File: config.mk
export PLATFORM = ihp-sg13g2
export DESIGN_NAME = hazard_sequencer_flat
export DESIGN_NICKNAME = d
export VERILOG_FILES = /design/src/rtl/control_unit_pkg.sv /design/src/rtl/cpu_types_pkg.sv /design/src/rtl/hazard_sequencer_if.sv /design/src/rtl/sat_counter.sv /design/src/rtl/hazard_sequencer.sv /design/src/flat_wrapper.sv
export SDC_FILE = /design/constraint.sdc
export NUM_CORES = 1
export LEC_CHECK = 0
export BUFFER_PORTS_ARGS = -buffer_cell sg13g2_buf_4
export CAP_MARGIN = 40
export CORE_MARGIN = 24
export CORE_UTILIZATION = 29
export DETAILED_ROUTE_END_ITERATION = 7
export PLACE_DENSITY = 0.57
export RECOVER_POWER = 100
export SYNTH_ARGS = -nofsm -noshare
export SYNTH_HDL_FRONTEND = slang
export SYNTH_SLANG_ARGS = --single-unit
File: constraint.sdc
create_clock -name CLK -period 4.7 [get_ports CLK]
set_input_delay 1.41 -clock CLK [delete_from_list [all_inputs] [get_ports CLK]]
set_output_delay 1.41 -clock CLK [all_outputs]
set_load 0.005 [all_outputs]
File: src/rtl/control_unit_pkg.sv
// Decoded control-field types carried down the pipe, plus the sequencer state set.
package control_unit_pkg;

  typedef enum logic [3:0] {
    ALU_SLL, ALU_SRL, ALU_ADD, ALU_SUB, ALU_AND, ALU_OR,
    ALU_XOR, ALU_NOR, ALU_SLT, ALU_SLTU
  } aluop_t;

  typedef enum logic [1:0] {
    RSEL_RT, RSEL_RD, RSEL_R31
  } regsel_t;

  typedef enum logic [1:0] {
    PCS_NEXT, PCS_BR, PCS_JUMP, PCS_JR
  } pcsrc_t;

  typedef enum logic [1:0] {
    RUN, MEM_WAIT, HALTED
  } seq_state_t;

endpackage

File: src/rtl/cpu_types_pkg.sv
// Shared CPU-wide scalar types for the five-stage MIPS datapath.
package cpu_types_pkg;

  localparam int unsigned REG_W = 5;

  typedef logic [REG_W-1:0] regbits_t;

endpackage

File: src/rtl/hazard_sequencer_if.sv
// Pipeline-control bundle between the hazard sequencer and the datapath latches.
interface hazard_sequencer_if #(
  parameter int unsigned CNT_W = 16
);

  logic                      ihit;
  logic                      dhit;
  cpu_types_pkg::regbits_t   id_rs;
  cpu_types_pkg::regbits_t   id_rt;
  logic                      ex_dREN;
  logic                      ex_RegWr;
  cpu_types_pkg::regbits_t   ex_RegDst;
  control_unit_pkg::pcsrc_t  ex_PCSrc;
  logic                      ex_cond;
  logic                      mem_dREN;
  logic                      mem_dWEN;
  logic                      mem_halt;

  logic                      pc_en;
  logic                      ifid_en;
  logic                      idex_en;
  logic                      exmem_en;
  logic                      memwb_en;
  logic                      ifid_flush;
  logic                      idex_flush;
  logic                      exmem_flush;
  logic                      memwb_flush;
  logic                      halted;
  logic [CNT_W-1:0]          stall_cycles;
  logic [CNT_W-1:0]          flush_count;

  modport hs (
    input  ihit, dhit, id_rs, id_rt, ex_dREN, ex_RegWr, ex_RegDst, ex_PCSrc,
           ex_cond, mem_dREN, mem_dWEN, mem_halt,
    output pc_en, ifid_en, idex_en, exmem_en, memwb_en,
           ifid_flush, idex_flush, exmem_flush, memwb_flush,
           halted, stall_cycles, flush_count
  );

  modport tb (
    output ihit, dhit, id_rs, id_rt, ex_dREN, ex_RegWr, ex_RegDst, ex_PCSrc,
           ex_cond, mem_dREN, mem_dWEN, mem_halt,
    input  pc_en, ifid_en, idex_en, exmem_en, memwb_en,
           ifid_flush, idex_flush, exmem_flush, memwb_flush,
           halted, stall_cycles, flush_count
  );

endinterface

File: src/rtl/sat_counter.sv
// Up-counter that sticks at all-ones; synchronous clear has priority over increment.
module sat_counter #(
  parameter int unsigned W = 16
) (
  input  logic         clk,
  input  logic         rst,
  input  logic         inc,
  input  logic         clr,
  output logic [W-1:0] q
);

  logic [W-1:0] cnt_q;
  logic [W-1:0] cnt_d;

  always_comb begin
    cnt_d = cnt_q;
    if (clr) begin
      cnt_d = '0;
    end else if (inc && (cnt_q != '1)) begin
      cnt_d = cnt_q + W'(1);
    end
  end

  always_ff @(posedge clk or posedge rst) begin
    if (rst) begin
      cnt_q <= '0;
    end else begin
      cnt_q <= cnt_d;
    end
  end

  assign q = cnt_q;

endmodule

File: src/rtl/hazard_sequencer.sv
// Pipeline sequencing controller: latch enables/flushes for load-use, redirect,
// cache misses and halt, plus saturating stall/flush performance counters.
module hazard_sequencer
  import cpu_types_pkg::*;
  import control_unit_pkg::*;
#(
  parameter int unsigned CNT_W = 16
) (
  input logic             CLK,
  input logic             RST,
  hazard_sequencer_if.hs  bus
);

  localparam logic [1:0] S_RUN      = 2'(RUN);
  localparam logic [1:0] S_MEM_WAIT = 2'(MEM_WAIT);
  localparam logic [1:0] S_HALTED   = 2'(HALTED);

  logic [1:0] state_q, state_d;
  logic       pend_q, pend_d;

  logic redirect, loaduse, dmiss, ifetch_ok;
  logic pc_en, ifid_en, idex_en, exmem_en, memwb_en;
  logic ifid_flush, idex_flush, exmem_flush, memwb_flush;
  logic halted, stall_inc, flush_inc;

  assign redirect  = (bus.ex_PCSrc == PCS_JUMP) || (bus.ex_PCSrc == PCS_JR) ||
                     ((bus.ex_PCSrc == PCS_BR) && bus.ex_cond);
  assign loaduse   = bus.ex_dREN && bus.ex_RegWr && (bus.ex_RegDst != '0) &&
                     ((bus.ex_RegDst == bus.id_rs) || (bus.ex_RegDst == bus.id_rt));
  assign dmiss     = (bus.mem_dREN || bus.mem_dWEN) && !bus.dhit;
  assign ifetch_ok = bus.ihit || pend_q;

  // Priority-ordered hazard resolution; first matching condition wins.
  always_comb begin
    pc_en       = 1'b1;
    ifid_en     = 1'b1;
    idex_en     = 1'b1;
    exmem_en    = 1'b1;
    memwb_en    = 1'b1;
    ifid_flush  = 1'b0;
    idex_flush  = 1'b0;
    exmem_flush = 1'b0;
    memwb_flush = 1'b0;
    halted      = 1'b0;
    flush_inc   = 1'b0;
    state_d     = state_q;
    pend_d      = pend_q;

    if (state_q == S_HALTED) begin
      {pc_en, ifid_en, idex_en, exmem_en, memwb_en} = '0;
      halted = 1'b1;
    end else if (bus.mem_halt) begin
      {pc_en, ifid_en, idex_en, exmem_en, memwb_en} = '0;
      state_d = S_HALTED;
    end else if (dmiss) begin
      {pc_en, ifid_en, idex_en, exmem_en} = '0;
      memwb_flush = 1'b1;
      state_d     = S_MEM_WAIT;
      // A fetch landing during the freeze must survive until PC can advance.
      if (bus.ihit) begin
        pend_d = 1'b1;
      end
    end else begin
      state_d = S_RUN;
      if (redirect) begin
        ifid_flush = 1'b1;
        idex_flush = 1'b1;
        flush_inc  = 1'b1;
      end else if (loaduse) begin
        pc_en      = 1'b0;
        ifid_en    = 1'b0;
        idex_flush = 1'b1;
      end else if (!ifetch_ok) begin
        pc_en      = 1'b0;
        ifid_flush = 1'b1;
      end
    end

    if (pc_en) begin
      pend_d = 1'b0;
    end
  end

  assign stall_inc = !pc_en && !halted;

  always_ff @(posedge CLK or posedge RST) begin
    if (RST) begin
      state_q <= S_RUN;
      pend_q  <= 1'b0;
    end else begin
      state_q <= state_d;
      pend_q  <= pend_d;
    end
  end

  sat_counter #(.W(CNT_W)) u_stall_cnt (
    .clk (CLK),
    .rst (RST),
    .inc (stall_inc),
    .clr (1'b0),
    .q   (bus.stall_cycles)
  );

  sat_counter #(.W(CNT_W)) u_flush_cnt (
    .clk (CLK),
    .rst (RST),
    .inc (flush_inc),
    .clr (1'b0),
    .q   (bus.flush_count)
  );

  assign bus.pc_en       = pc_en;
  assign bus.ifid_en     = ifid_en;
  assign bus.idex_en     = idex_en;
  assign bus.exmem_en    = exmem_en;
  assign bus.memwb_en    = memwb_en;
  assign bus.ifid_flush  = ifid_flush;
  assign bus.idex_flush  = idex_flush;
  assign bus.exmem_flush = exmem_flush;
  assign bus.memwb_flush = memwb_flush;
  assign bus.halted      = halted;

endmodule
File: src/flat_wrapper.sv
// flat-port wrapper written by rule: the top's interface ports become plain ports
module hazard_sequencer_flat import cpu_types_pkg::*; import control_unit_pkg::*;
#(
  parameter int unsigned CNT_W = 16
)
  (CLK, RST, bus_ihit, bus_dhit, bus_id_rs, bus_id_rt, bus_ex_dREN, bus_ex_RegWr, bus_ex_RegDst, bus_ex_PCSrc, bus_ex_cond, bus_mem_dREN, bus_mem_dWEN, bus_mem_halt, bus_pc_en, bus_ifid_en, bus_idex_en, bus_exmem_en, bus_memwb_en, bus_ifid_flush, bus_idex_flush, bus_exmem_flush, bus_memwb_flush, bus_halted, bus_stall_cycles, bus_flush_count);
  hazard_sequencer_if #(.CNT_W(CNT_W)) bus_i ();
  input logic CLK;
  input logic RST;
  input wire logic [$bits(bus_i.ihit)-1:0] bus_ihit;
  input wire logic [$bits(bus_i.dhit)-1:0] bus_dhit;
  input wire logic [$bits(bus_i.id_rs)-1:0] bus_id_rs;
  input wire logic [$bits(bus_i.id_rt)-1:0] bus_id_rt;
  input wire logic [$bits(bus_i.ex_dREN)-1:0] bus_ex_dREN;
  input wire logic [$bits(bus_i.ex_RegWr)-1:0] bus_ex_RegWr;
  input wire logic [$bits(bus_i.ex_RegDst)-1:0] bus_ex_RegDst;
  input wire logic [$bits(bus_i.ex_PCSrc)-1:0] bus_ex_PCSrc;
  input wire logic [$bits(bus_i.ex_cond)-1:0] bus_ex_cond;
  input wire logic [$bits(bus_i.mem_dREN)-1:0] bus_mem_dREN;
  input wire logic [$bits(bus_i.mem_dWEN)-1:0] bus_mem_dWEN;
  input wire logic [$bits(bus_i.mem_halt)-1:0] bus_mem_halt;
  output wire logic [$bits(bus_i.pc_en)-1:0] bus_pc_en;
  output wire logic [$bits(bus_i.ifid_en)-1:0] bus_ifid_en;
  output wire logic [$bits(bus_i.idex_en)-1:0] bus_idex_en;
  output wire logic [$bits(bus_i.exmem_en)-1:0] bus_exmem_en;
  output wire logic [$bits(bus_i.memwb_en)-1:0] bus_memwb_en;
  output wire logic [$bits(bus_i.ifid_flush)-1:0] bus_ifid_flush;
  output wire logic [$bits(bus_i.idex_flush)-1:0] bus_idex_flush;
  output wire logic [$bits(bus_i.exmem_flush)-1:0] bus_exmem_flush;
  output wire logic [$bits(bus_i.memwb_flush)-1:0] bus_memwb_flush;
  output wire logic [$bits(bus_i.halted)-1:0] bus_halted;
  output wire logic [$bits(bus_i.stall_cycles)-1:0] bus_stall_cycles;
  output wire logic [$bits(bus_i.flush_count)-1:0] bus_flush_count;
  assign bus_i.ihit = bus_ihit;
  assign bus_i.dhit = bus_dhit;
  assign bus_i.id_rs = bus_id_rs;
  assign bus_i.id_rt = bus_id_rt;
  assign bus_i.ex_dREN = bus_ex_dREN;
  assign bus_i.ex_RegWr = bus_ex_RegWr;
  assign bus_i.ex_RegDst = bus_ex_RegDst;
  assign bus_i.ex_PCSrc = bus_ex_PCSrc;
  assign bus_i.ex_cond = bus_ex_cond;
  assign bus_i.mem_dREN = bus_mem_dREN;
  assign bus_i.mem_dWEN = bus_mem_dWEN;
  assign bus_i.mem_halt = bus_mem_halt;
  assign bus_pc_en = bus_i.pc_en;
  assign bus_ifid_en = bus_i.ifid_en;
  assign bus_idex_en = bus_i.idex_en;
  assign bus_exmem_en = bus_i.exmem_en;
  assign bus_memwb_en = bus_i.memwb_en;
  assign bus_ifid_flush = bus_i.ifid_flush;
  assign bus_idex_flush = bus_i.idex_flush;
  assign bus_exmem_flush = bus_i.exmem_flush;
  assign bus_memwb_flush = bus_i.memwb_flush;
  assign bus_halted = bus_i.halted;
  assign bus_stall_cycles = bus_i.stall_cycles;
  assign bus_flush_count = bus_i.flush_count;
  hazard_sequencer #(.CNT_W(CNT_W)) u_core (.CLK(CLK), .RST(RST), .bus(bus_i));
endmodule
# Word-level counts from Yosys, hierarchy flattened
# Index checks and enable logic that the tools add are counted.
# word_totals
ff_bits	35
out_inout_bits	42
# classes
n_addsub	2
eq_ne	10
mux	42
n_reduce_logical	20
# ops
cell	n
two-way mux 1 bit	41
adder 16 x 1 -> 16 bit, second input constant	2
inequality test 16 bit, second input constant	2
== test 5 bit	2
logical AND 1 bit	8
== test 2 bit, second input constant	3
logical OR 1 bit	5
nonzero test 5 bit	1
inequality test 2 x 1 -> 1 bit, second input constant	2
AND reduction 4 bit	1
nonzero test 2 bit	2
zero test 1 bit	3
== test 2 x 1 -> 1 bit, second input constant	1
two-way mux 2 bit	1

# Longest topological paths before layout
# Gate-level depths: netlist of the first run.
# depth
depth_word	11
mapped_depth	9
mapped_depth_nobuf	6

# By module
# Synthesis of the first run repeated with hierarchy kept, for this count alone.
# unflattened
hier_cells	246
hier_area_um2	3772.1
# by_module_without_submodules
mod	n_inst	cells_each	area_per_inst_um2	seq_area_each_um2
sat_counter	2	97	1562.2	783.8
hazard_sequencer	1	52	647.7	147.0

# Worst setup path before layout of the first run
# OpenSTA, ideal clock, no wires.
# synth_path
path_kind	input -> output
startpoint	input bus_mem_dREN
endpoint	output bus_pc_en
arrival_time_ns	2.190
slack_ns	1.100
path_stages	8
path_buffers	3
path_cell_list	or2_1 -> a221oi_1 -> buf_2 -> nor2b_1 -> o21ai_1 -> buf_2 -> buf_2 -> nand2_1
# synth_between
elab_chain_len	5
# synth_rtl
element	line_no	source
start, declared	flat_wrapper.sv:19	input wire logic [$bits(bus_i.mem_dREN)-1:0] bus_mem_dREN;
logical OR 1 bit	hazard_sequencer.sv:30	assign dmiss = (bus.mem_dREN || bus.mem_dWEN) && !bus.dhit;
logical AND 1 bit	hazard_sequencer.sv:30	
two-way mux 1 bit	hazard_sequencer.sv:55	end else if (dmiss) begin
two-way mux 1 bit	hazard_sequencer.sv:52	end else if (bus.mem_halt) begin
two-way mux 1 bit	hazard_sequencer.sv:49	if (state_q == S_HALTED) begin
end, declared	flat_wrapper.sv:22	output wire logic [$bits(bus_i.pc_en)-1:0] bus_pc_en;
# No other way between the ends.

# Worst setup path after layout of the first run
# layout_path
startpoint	input bus_mem_dREN
endpoint	output bus_ifid_en
# layout_between
elab_chain_len	5
# layout_rtl
element	line_no	source
logical OR 1 bit	hazard_sequencer.sv:30	
logical AND 1 bit	hazard_sequencer.sv:30	
two-way mux 1 bit	hazard_sequencer.sv:55	
two-way mux 1 bit	hazard_sequencer.sv:52	
two-way mux 1 bit	hazard_sequencer.sv:49	
end, declared	flat_wrapper.sv:23	output wire logic [$bits(bus_i.ifid_en)-1:0] bus_ifid_en;
# No other way between the ends.

==> results.cfg, run 1 <==
[cells_and_area]
areaGrowthSynthToFinish_pct = 32.7
antenna_cells = 0
instances_no_fill = 266
final_util_pct = 40.4
nNetsFinal = 290
drive_above_1_share_pct = 12.4

[floorplan]
die_x_um = 155
nWellTaps = 0
io_pins = 69
core_um2 = 10900
die-area_um2 = 24100
fp-row-count = 27
die_h_um = 155
initial_utilization_pct = 30.4

[yosys]
synth_cell_types = 29
yosysMostFrequentCell = dfrbpq_1
postSynthAreaPerCell_um2 = 18.1
yosys.area.top_type = dfrbpq_1
ys.flop_type = dfrbpq_1
ys_ff_latch = 35
synth.top_cell.area_share_pct = 51.6
synthTopCellsByArea = dfrbpq_1 52%, xnor2_1 10%, xor2_1 6.1%
syn-cell-area_um2 = 3330
yosys-top-cells-count = 35 x dfrbpq_1, 23 x xnor2_1, 20 x nand3_1, 14 x xor2_1, 11 x nand2_1
ys_warn_count = 1
synth_cells = 184
yosysSeqAreaShare_pct = 51.6
synthesis.nets = 211

[setup_path]
start_kind = input port
arrival_ns = 2.61
startpoint = bus_mem_dREN
timing.rr.start = u_core.state_q[0]
endpoint_kind = primary output
cp.required_ns = 3.29
cp_max_fo = 8
critPathKind = input port to primary output
worstPathBufferInverterCount = 3
cp_slowest_cell = buf_1
crit_chain = dlygate4sd2_1 -> or2_1 -> a221oi_1 -> buf_1 -> and2_1 -> or2_1 -> dlygate4sd2_1
cpLargestDelayFamily = buffers and inverters
max_stage_delay_ns = 0.20

[sta]
rsz0062_at_grt = no
slew_headroom_pct = 81.2
timing.final.ws_setup_ns = 0.681
worst-slew-pin-transition_ns = 0.472
period_minus_slack_ns = 4.02
drv_fanout = 0
timing.final.hold_violations = 0
hold_ws_ns = 0.286
setup_viol = 0
setup_tns_ns = 0
period_share_pct = 85.5
slew_viol_final = 0
max_freq_ghz = 0.249
skew_ns = 0.00687

[clock_network]
clockBufferDepth = 2
numCtsBuffers = 9
clk_pin_slew_ns = 0.04
cts-root-buf = buf_4
cts_setup_buffers = 0
cts_resized = 0
insertion_delay_ns = 0.23
ctsHoldBuffers = 0
cts_sinks = 35
h-tree-depth = 3
cts_tree = built

[hold_path]
min_path_type = flop to flop
min_from = u_core.u_flush_cnt.q[12]

[drt]
vias = 1420
drt-total-wl_um = 7120
drt_iter0_drc = 52
ant_nets = 0
drc_errors = 0
viasPerCell = 5.34
routedWlPerCell_um = 26.8
dr.pass1.iters = 4

[power_and_ir_drop]
p_int_mw = 0.530
p_leak_nw = 421
switchingPower_mw = 0.103
swShare_pct = 16.2
ir_drop_mv = 1.12
powerDensity_nw_per_um2 = 143
clkPwrFrac_pct = 23.0
comb_power_share_pct = 8.3
pwr-share-seq_pct = 68.7

[grt]
grt_util_all_layers_pct = 4.19
antenna_found_initial = 0
globalRouteOverflowTotal = 0
grt_pass1_vias = 1513
grt_max_degree = 9
grt_pass1_wl_um = 10700

[place]
place_congestion = 0.520
placedCellCount = 252
port_buffers = 67
pre_cts_ws_ns = 0.872
post-dp-hpwl_um = 5890

[flow_run]
cap_violations = 0

[run_status]
status = completed
[cell usage in the layout, fill, tap and decap left out]
cell type | netlist | routed
buf_1 | 3 | 10
nand4_1 | 6 | 6
nor2_1 | 10 | 10
nor4_1 | 1 | 1
nor2b_1 | 4 | 4
a22oi_1 | 1 | 1
and2_1 | 7 | 7
tielo | 1 | 1
nor3_1 | 4 | 7
and4_1 | 4 | 4
nand3_1 | 20 | 20
o21ai_1 | 1 | 1
inv_1 | 9 | 14
a221oi_1 | 1 | 1
a21o_1 | 4 | 4
and3_1 | 4 | 4
xor2_1 | 14 | 14
nand2b_1 | 3 | 3
nand2_1 | 11 | 11
nor4_2 | 2 | 2
or3_1 | 1 | 1
a21oi_1 | 4 | 5
buf_4 | 0 | 31
or2_1 | 2 | 2
mux2_1 | 1 | 1
xnor2_1 | 23 | 23
dlygate4sd2_1 | 0 | 43
dfrbpq_1 | 35 | 35
[path summary, 6_finish.rpt]
| check | depth (start not counted) | end | slack [ns] |
|---|---|---|---|
| setup / recovery | 7 | bus_ifid_en | 0.68 |
| hold / removal | 1 | u_core.u_flush_cnt.q[12] | 0.29 |
| setup reg to reg | 7 | u_core.u_stall_cnt.q[6] | 3.20 |
| max in group asynchronous | 4 | u_core.u_stall_cnt.q[12] | 2.60 |
| hold reg to reg | 1 | u_core.u_flush_cnt.q[12] | 0.29 |
| min in group asynchronous | 2 | u_core.u_flush_cnt.q[6] | 1.59 |
[layout make-up]
class	instances	area, um^2
Tie cell	1	7.26
Timing Repair Buffer	75	1020
Clock buffer	9	131
Inverter	9	49.0
Fill cell	707	6510
Multi-Input combinational cell	132	1470
Clock inverter	5	27.2
Sequential cell	35	1710
[cell families (layout without fill, tap and decap cells)]
kind of cell    after synthesis  in the layout  share of synthesized area (%)
flops                        35             35                           51.6
compound gates               12             12                           4.09
simple gates                 82             82                           24.2
mux                           1              1                          0.546
buf+inv                      16             98                           3.22
other cells                   1              1                          0.218
xor+xnor                     37             37                           16.1
[stage by stage]
stage / area (um^2) / total power, mW
after detailed placement: 4300 / 0.499
final: 4410 / 0.633
after global placement: 4300 / 0.499
after floorplan: 3330 / 0.458
after global routing: 4410 / 0.661
after CTS: 4460 / 0.646
[power by group through the flow]
| stage | logic [mW] | clock network (mW) | registers [mW] |
|---|---|---|---|
| floorplan | 0.0189 | 0 | 0.439 |
| global placement | 0.0573 | 0 | 0.441 |
| detailed placement | 0.0571 | 0 | 0.442 |
| CTS | 0.0575 | 0.151 | 0.437 |
| global route | 0.0590 | 0.165 | 0.437 |
| finish | 0.0526 | 0.146 | 0.435 |
[registers in the layout (all words and copies together) (netlist names)]
register / cells
u_core.state_q: 2
u_core.pend_q: 1
u_core.u_flush_cnt.q: 16
u_core.u_stall_cnt.q: 16
[per-layer routing]
metal | vias to the layer above | share of wire [%] | routed length (um) | GRT usage, %
Metal3 | 12 | 42 | 2960 | 6.26
Metal5 | - | 0 | 0 | 0
Metal4 | 0 | 0.79 | 56 | 0
Metal1 | 809 | - | - | -
Metal2 | 599 | 58 | 4100 | 11.0
Power figures use the tool's default switching activity.
==> run 2, diff against run 1 <==
--- a/config.mk
+++ b/config.mk
@@ -5,12 +5,13 @@
 export SDC_FILE = /design/constraint.sdc
 export NUM_CORES = 1
 export LEC_CHECK = 0
+export ABC_AREA = 1
 export BUFFER_PORTS_ARGS = -buffer_cell sg13g2_buf_4
 export CAP_MARGIN = 40
 export CORE_MARGIN = 24
 export CORE_UTILIZATION = 29
 export DETAILED_ROUTE_END_ITERATION = 7
-export PLACE_DENSITY = 0.57
+export PLACE_DENSITY = 0.56
 export RECOVER_POWER = 100
 export SYNTH_ARGS = -nofsm -noshare
 export SYNTH_HDL_FRONTEND = slang
==> run 2 against run 1 <==
  * Highest routed layer unchanged
  * Final cell count rose by 32%
  * First-iteration DRC count decreased by 12%
  * Clock skew fell by 0.0031 ns
  * Largest cell class is now multi-input gates
  * Combinational power decreased by 2%
  * Worst setup slack improved by 0.12 ns
  * Synthesized cell count is 43% higher
==> results.cfg, run 2 <==
[drt]
dr.pass1.iters = 4
wl_metal2_um = 4740
drt_iter0_drc = 46
viasPerCell = 5.25
routedWlPerCell_um = 23.7
ant_nets = 0
drc_errors = 0
metal3_length_um = 3530
drt-total-wl_um = 8310
metal4_wirelength_um = 34
vias = 1836

[yosys]
synth_cell_types = 25
yosys-top-cells-count = 50 x nand2_1, 35 x dfrbpq_1, 30 x nand3_1, 28 x nand2_2
ys_ff_latch = 35
synth.top_cell.area_share_pct = 44.7
postSynthAreaPerCell_um2 = 14.5
syn-cell-area_um2 = 3830
synthesis.nets = 291
synthTopCellsByArea = dfrbpq_1 45%, nand2_1 9.5%, nand2_2 8.0%
ys_warn_count = 1
yosysSeqAreaShare_pct = 44.7
yosysMostFrequentCell = nand2_1
ys.flop_type = dfrbpq_1
yosys.area.top_type = dfrbpq_1
synth_cells = 264

[sta]
max_freq_ghz = 0.256
slew_headroom_pct = 88.1
setup_viol = 0
timing.final.hold_violations = 0
period_minus_slack_ns = 3.90
slew_viol_final = 0
timing.final.ws_setup_ns = 0.797
skew_ns = 0.00376
drv_fanout = 0
rsz0062_at_grt = no
worst-slew-pin-transition_ns = 0.298
setup_tns_ns = 0
period_share_pct = 83.0

[clock_network]
cts_tree = built
cts_setup_buffers = 0
clockBufferDepth = 2
insertion_delay_ns = 0.23
clk_pin_slew_ns = 0.04
cts_sinks = 35
cts-root-buf = buf_4
h-tree-depth = 3
cts_resized = 0
numCtsBuffers = 9
ctsHoldBuffers = 0

[grt]
gr-usage-metal3_pct = 6.94
globalRouteOverflowTotal = 0
grt_util_all_layers_pct = 4.48
grt_max_degree = 9
antenna_found_initial = 0
use_metal2_pct = 11.5
busiest_layer = Metal2
grt_pass1_wl_um = 13000
grt_pass1_vias = 1968
use_metal4_pct = 0

[power_and_ir_drop]
ir_drop_mv = 1.59
p_int_mw = 0.519
powerDensity_nw_per_um2 = 126
comb_power_share_pct = 8.3
switchingPower_mw = 0.102
clkPwrFrac_pct = 23.6
pwr-share-seq_pct = 68.2
p_leak_nw = 501
swShare_pct = 16.4

[setup_path]
start_kind = input port
endpoint_kind = primary output
cp_max_fo = 8
cp.required_ns = 3.29
timing.rr.end = u_core.u_flush_cnt.q[12]
arrival_ns = 2.49
rrSetupSlack_ns = 2.46
reg2regPathDepth = 12
critPathKind = input port to primary output
timing.rr.start = u_core.u_flush_cnt.q[0]

[hold_path]
min_from = u_core.pend_q
min_path_type = flop to flop
hold_depth = 2
min_to = u_core.pend_q

[floorplan]
die-area_um2 = 26600
core_um2 = 12600
fp-row-count = 29
initial_utilization_pct = 30.5
die_x_um = 163
die_h_um = 163
io_pins = 69
nWellTaps = 0

[place]
post-dp-hpwl_um = 6740
port_buffers = 67
pre_cts_ws_ns = 0.968
place_congestion = 0.497

[cells_and_area]
antenna_cells = 0
mostFrequentLayoutCell = nand2_1
drive_above_1_share_pct = 17.4
nNetsFinal = 374
final_util_pct = 39.3
fillers = 787
areaGrowthSynthToFinish_pct = 28.8
final_cell_mix = 57 x nand2_1, 43 x dlygate4sd2_1, 35 x dfrbpq_1

[run_status]
status = completed

[flow_run]
cap_violations = 0
==> run 2: worst max-delay path: stages <==
cell and delay, ns:
dlygate4sd2_1 0.19, nor2_1 0.07, inv_1 0.07, nor2_1 0.14, nand2_1 0.14, buf_1 0.19, o21ai_1 0.06, dlygate4sd2_1 0.22
==> run 2: layout make-up <==
type                       count  area [um^2]  share of cell area (%)
inverter                      24          131                    2.65
clock buffer                   9          131                    2.65
sequential                    35         1710                    34.7
clock inverter                 5         27.2                   0.551
tie                            1         7.26                   0.147
timing repair buffer          81         1070                    21.6
multi-input combinational    195         1860                    37.7
==> run 2: worst max-delay path by stage <==
| stage | slack [ns] | depth (start not counted) | end | start |
|---|---|---|---|---|
| after CTS | 0.97 | 8 | bus_idex_flush | bus_mem_halt |
| after global placement | 1.00 | 8 | bus_idex_flush | bus_mem_halt |
| final | 0.80 | 8 | bus_idex_flush | bus_mem_halt |
| after detailed placement | 0.97 | 8 | bus_idex_flush | bus_mem_halt |
| after global routing | 0.64 | 8 | bus_idex_flush | bus_mem_halt |
| after floorplan | 1.29 | 6 | bus_ifid_en | bus_mem_halt |
==> run 2: cell families after synthesis <==
kind of cell           share of synthesized area, %
other                                         0.189
flip-flops                                     44.7
AO/OA/AOI/OAI                                  2.93
buffers and inverters                          5.77
AND/OR/NAND/NOR                                36.2
XOR/XNOR                                       10.2
==> run 2: layer usage <==
layer / part of all wire (%) / vias up
Metal5: 0 / -
Metal4: 0.41 / 0
Metal3: 42 / 10
Metal2: 57 / 799
Metal1: - / 1027
==> run 2: through the flow <==
stage	instance area [um^2]	instances	total power [mW]	hold WS (ns)
CTS	4980	350	0.633	0.293
finish	4940	350	0.622	0.290
floorplan	3830	264	0.453	0.268
detailed placement	4820	336	0.485	0.280
global route	4940	350	0.648	0.321
global placement	4820	336	0.484	0.284
==> run 2: power by group through the flow <==
stage	logic, mW	clock network [mW]	registers [mW]
after global placement	0.0544	0	0.430
after floorplan	0.0249	0	0.428
after global routing	0.0565	0.166	0.425
after CTS	0.0551	0.153	0.425
final	0.0514	0.147	0.424
after detailed placement	0.0549	0	0.430
==> run 3, diff against run 2 <==
--- a/config.mk
+++ b/config.mk
@@ -5,13 +5,13 @@
 export SDC_FILE = /design/constraint.sdc
 export NUM_CORES = 1
 export LEC_CHECK = 0
-export ABC_AREA = 1
+export ABC_AREA = 0
 export BUFFER_PORTS_ARGS = -buffer_cell sg13g2_buf_4
 export CAP_MARGIN = 40
 export CORE_MARGIN = 24
 export CORE_UTILIZATION = 29
 export DETAILED_ROUTE_END_ITERATION = 7
-export PLACE_DENSITY = 0.56
+export PLACE_DENSITY = 0.57
 export RECOVER_POWER = 100
 export SYNTH_ARGS = -nofsm -noshare
 export SYNTH_HDL_FRONTEND = slang
==> constraint.sdc (replaced) <==
create_clock -name CLK -period 4.09 [get_ports CLK]
set_input_delay 1.227 -clock CLK [delete_from_list [all_inputs] [get_ports CLK]]
set_output_delay 1.227 -clock CLK [all_outputs]
set_load 0.005 [all_outputs]
==> run 3 against run 2 <==
  * Critical path depth decreased by 1
  * Combinational power increased by 18%
  * Wire length decreased by 12%
  * Global-route usage decreased by 0.15 points
  * Highest routed layer unchanged
  * Final cell count decreased by 24%
  * Non-clock buffer count decreased by 7
  * Flip-flop and latch count unchanged
  * Largest power group unchanged
  * Count of clock-buffer cells in the layout unchanged
  * Worst hold slack got worse by 0.0051 ns
  * Clock power increased by 14%
  * Worst setup slack got worse by 0.36 ns
==> results.cfg, run 3 (synthesis gave the netlist of run 1 again) <==
[run_status]
status = completed

[setup_path]
timing.rr.end = u_core.u_stall_cnt.q[1]
cp_max_fo = 7
crit_chain = dlygate4sd2_1 -> or2_1 -> a221oi_1 -> buf_1 -> and2_1 -> or2_1 -> dlygate4sd2_1
cp_slowest_cell = and2_1
reg2regPathDepth = 9
rrSetupSlack_ns = 2.58
start_kind = input port
cp.required_ns = 2.86
max_stage_delay_ns = 0.20
arrival_ns = 2.42
timing.rr.start = u_core.state_q[0]
worstPathBufferInverterCount = 3
endpoint_kind = primary output
critPathKind = input port to primary output
cpLargestDelayFamily = buffers and inverters

[power_and_ir_drop]
powerDensity_nw_per_um2 = 165
p_total_mw = 0.729
ir_drop_mv = 1.63
p_leak_nw = 426

[hold_path]
min_to = u_core.u_stall_cnt.q[7]
min_from = u_core.u_stall_cnt.q[7]
min_path_type = flop to flop
hold_depth = 1

[drt]
vias = 1458
drt_iter0_drc = 55
highest_layer = Metal4
dr.pass1.iters = 4
routedWlPerCell_um = 27.6
drc_errors = 0
wl_metal2_um = 4030
viasPerCell = 5.50
drt-total-wl_um = 7310
metal4_wirelength_um = 36
metal3_length_um = 3240
ant_nets = 0

[place]
pre_cts_ws_ns = 0.578
place_congestion = 0.516
post-dp-hpwl_um = 6010
port_buffers = 67
placed_area_um2 = 4290
placedCellCount = 251

[sta]
slew_viol_final = 0
max_freq_ghz = 0.274
drv_fanout = 0
slew_headroom_pct = 85.0
skew_ns = 0.00266
period_minus_slack_ns = 3.65
hold_ws_ns = 0.285
rsz0062_at_grt = no
worst-slew-pin-transition_ns = 0.375
setup_viol = 0
period_share_pct = 89.3
timing.final.hold_violations = 0
setup_tns_ns = 0
timing.final.ws_setup_ns = 0.439

[cells_and_area]
antenna_cells = 0
final_util_pct = 40.5
mostFrequentLayoutCell = dlygate4sd2_1
final_cell_mix = 42 x dlygate4sd2_1, 35 x dfrbpq_1, 33 x buf_4
fin_area_um2 = 4420
areaGrowthSynthToFinish_pct = 33.0
nNetsFinal = 289
drive_above_1_share_pct = 13.6
instances_no_fill = 265

[clock_network]
cts_setup_buffers = 0
ctsHoldBuffers = 0
cts_resized = 0
cts_tree = built
numCtsBuffers = 9
clk_pin_slew_ns = 0.04
cts-root-buf = buf_4
clockBufferDepth = 2
h-tree-depth = 3
insertion_delay_ns = 0.23
cts_sinks = 35

[floorplan]
die-area_um2 = 24100
io_pins = 69
core_um2 = 10900
die_h_um = 155
initial_utilization_pct = 30.4
die_x_um = 155
nWellTaps = 0
fp-row-count = 27

[grt]
grt_max_degree = 9
grt_pass1_wl_um = 11200
grt_pass1_vias = 1548
grt_util_all_layers_pct = 4.33
antenna_found_initial = 0
globalRouteOverflowTotal = 0

[flow_run]
cap_violations = 0
==> run 3: cell type report <==
class,count,area [um^2]
Clock inverter,5,27.2
Tie cell,1,7.26
Clock buffer,9,131
Fill cell,677,6500
Inverter,9,49.0
Timing Repair Buffer,74,1020
Multi-Input combinational cell,132,1480
Sequential cell,35,1710
==> run 3: worst max-delay path by stage <==
stage | startpoint | endpoint | slack [ns] | depth (start not counted)
5_1_grt | bus_mem_dREN | bus_ifid_en | 0.27 | 7
2_1_floorplan | bus_mem_dREN | bus_pc_en | 0.86 | 8
6_report | bus_mem_dREN | bus_ifid_en | 0.44 | 7
3_3_place_gp | bus_mem_dREN | bus_pc_en | 0.63 | 8
4_1_cts | bus_mem_dREN | bus_pc_en | 0.57 | 8
3_5_place_dp | bus_mem_dREN | bus_pc_en | 0.58 | 8
==> run 3: worst reg2reg max path: stages, from the launching register on <==
cell and delay [ns]:
dfrbpq_1 0.19, inv_1 0.04, a221oi_1 0.21, buf_1 0.18, nor2b_1 0.13, o21ai_1 0.13, buf_1 0.19, buf_1 0.15
nand3_1 0.08, xnor2_1 0.09
==> run 3: power breakdown <==
group | internal [mW] | switching (mW) | total [mW]
Combinational | 0.0390 | 0.0217 | 0.0607
Sequential | 0.486 | 0.0141 | 0.500
Clock | 0.0842 | 0.0836 | 0.168
Total | 0.609 | 0.119 | 0.729
==> run 3: layer usage <==
metal / vias up / global-route usage, %
Metal5: - / 0
Metal2: 643 / 10.8
Metal4: 0 / 0
Metal3: 6 / 6.93
Metal1: 809 / -
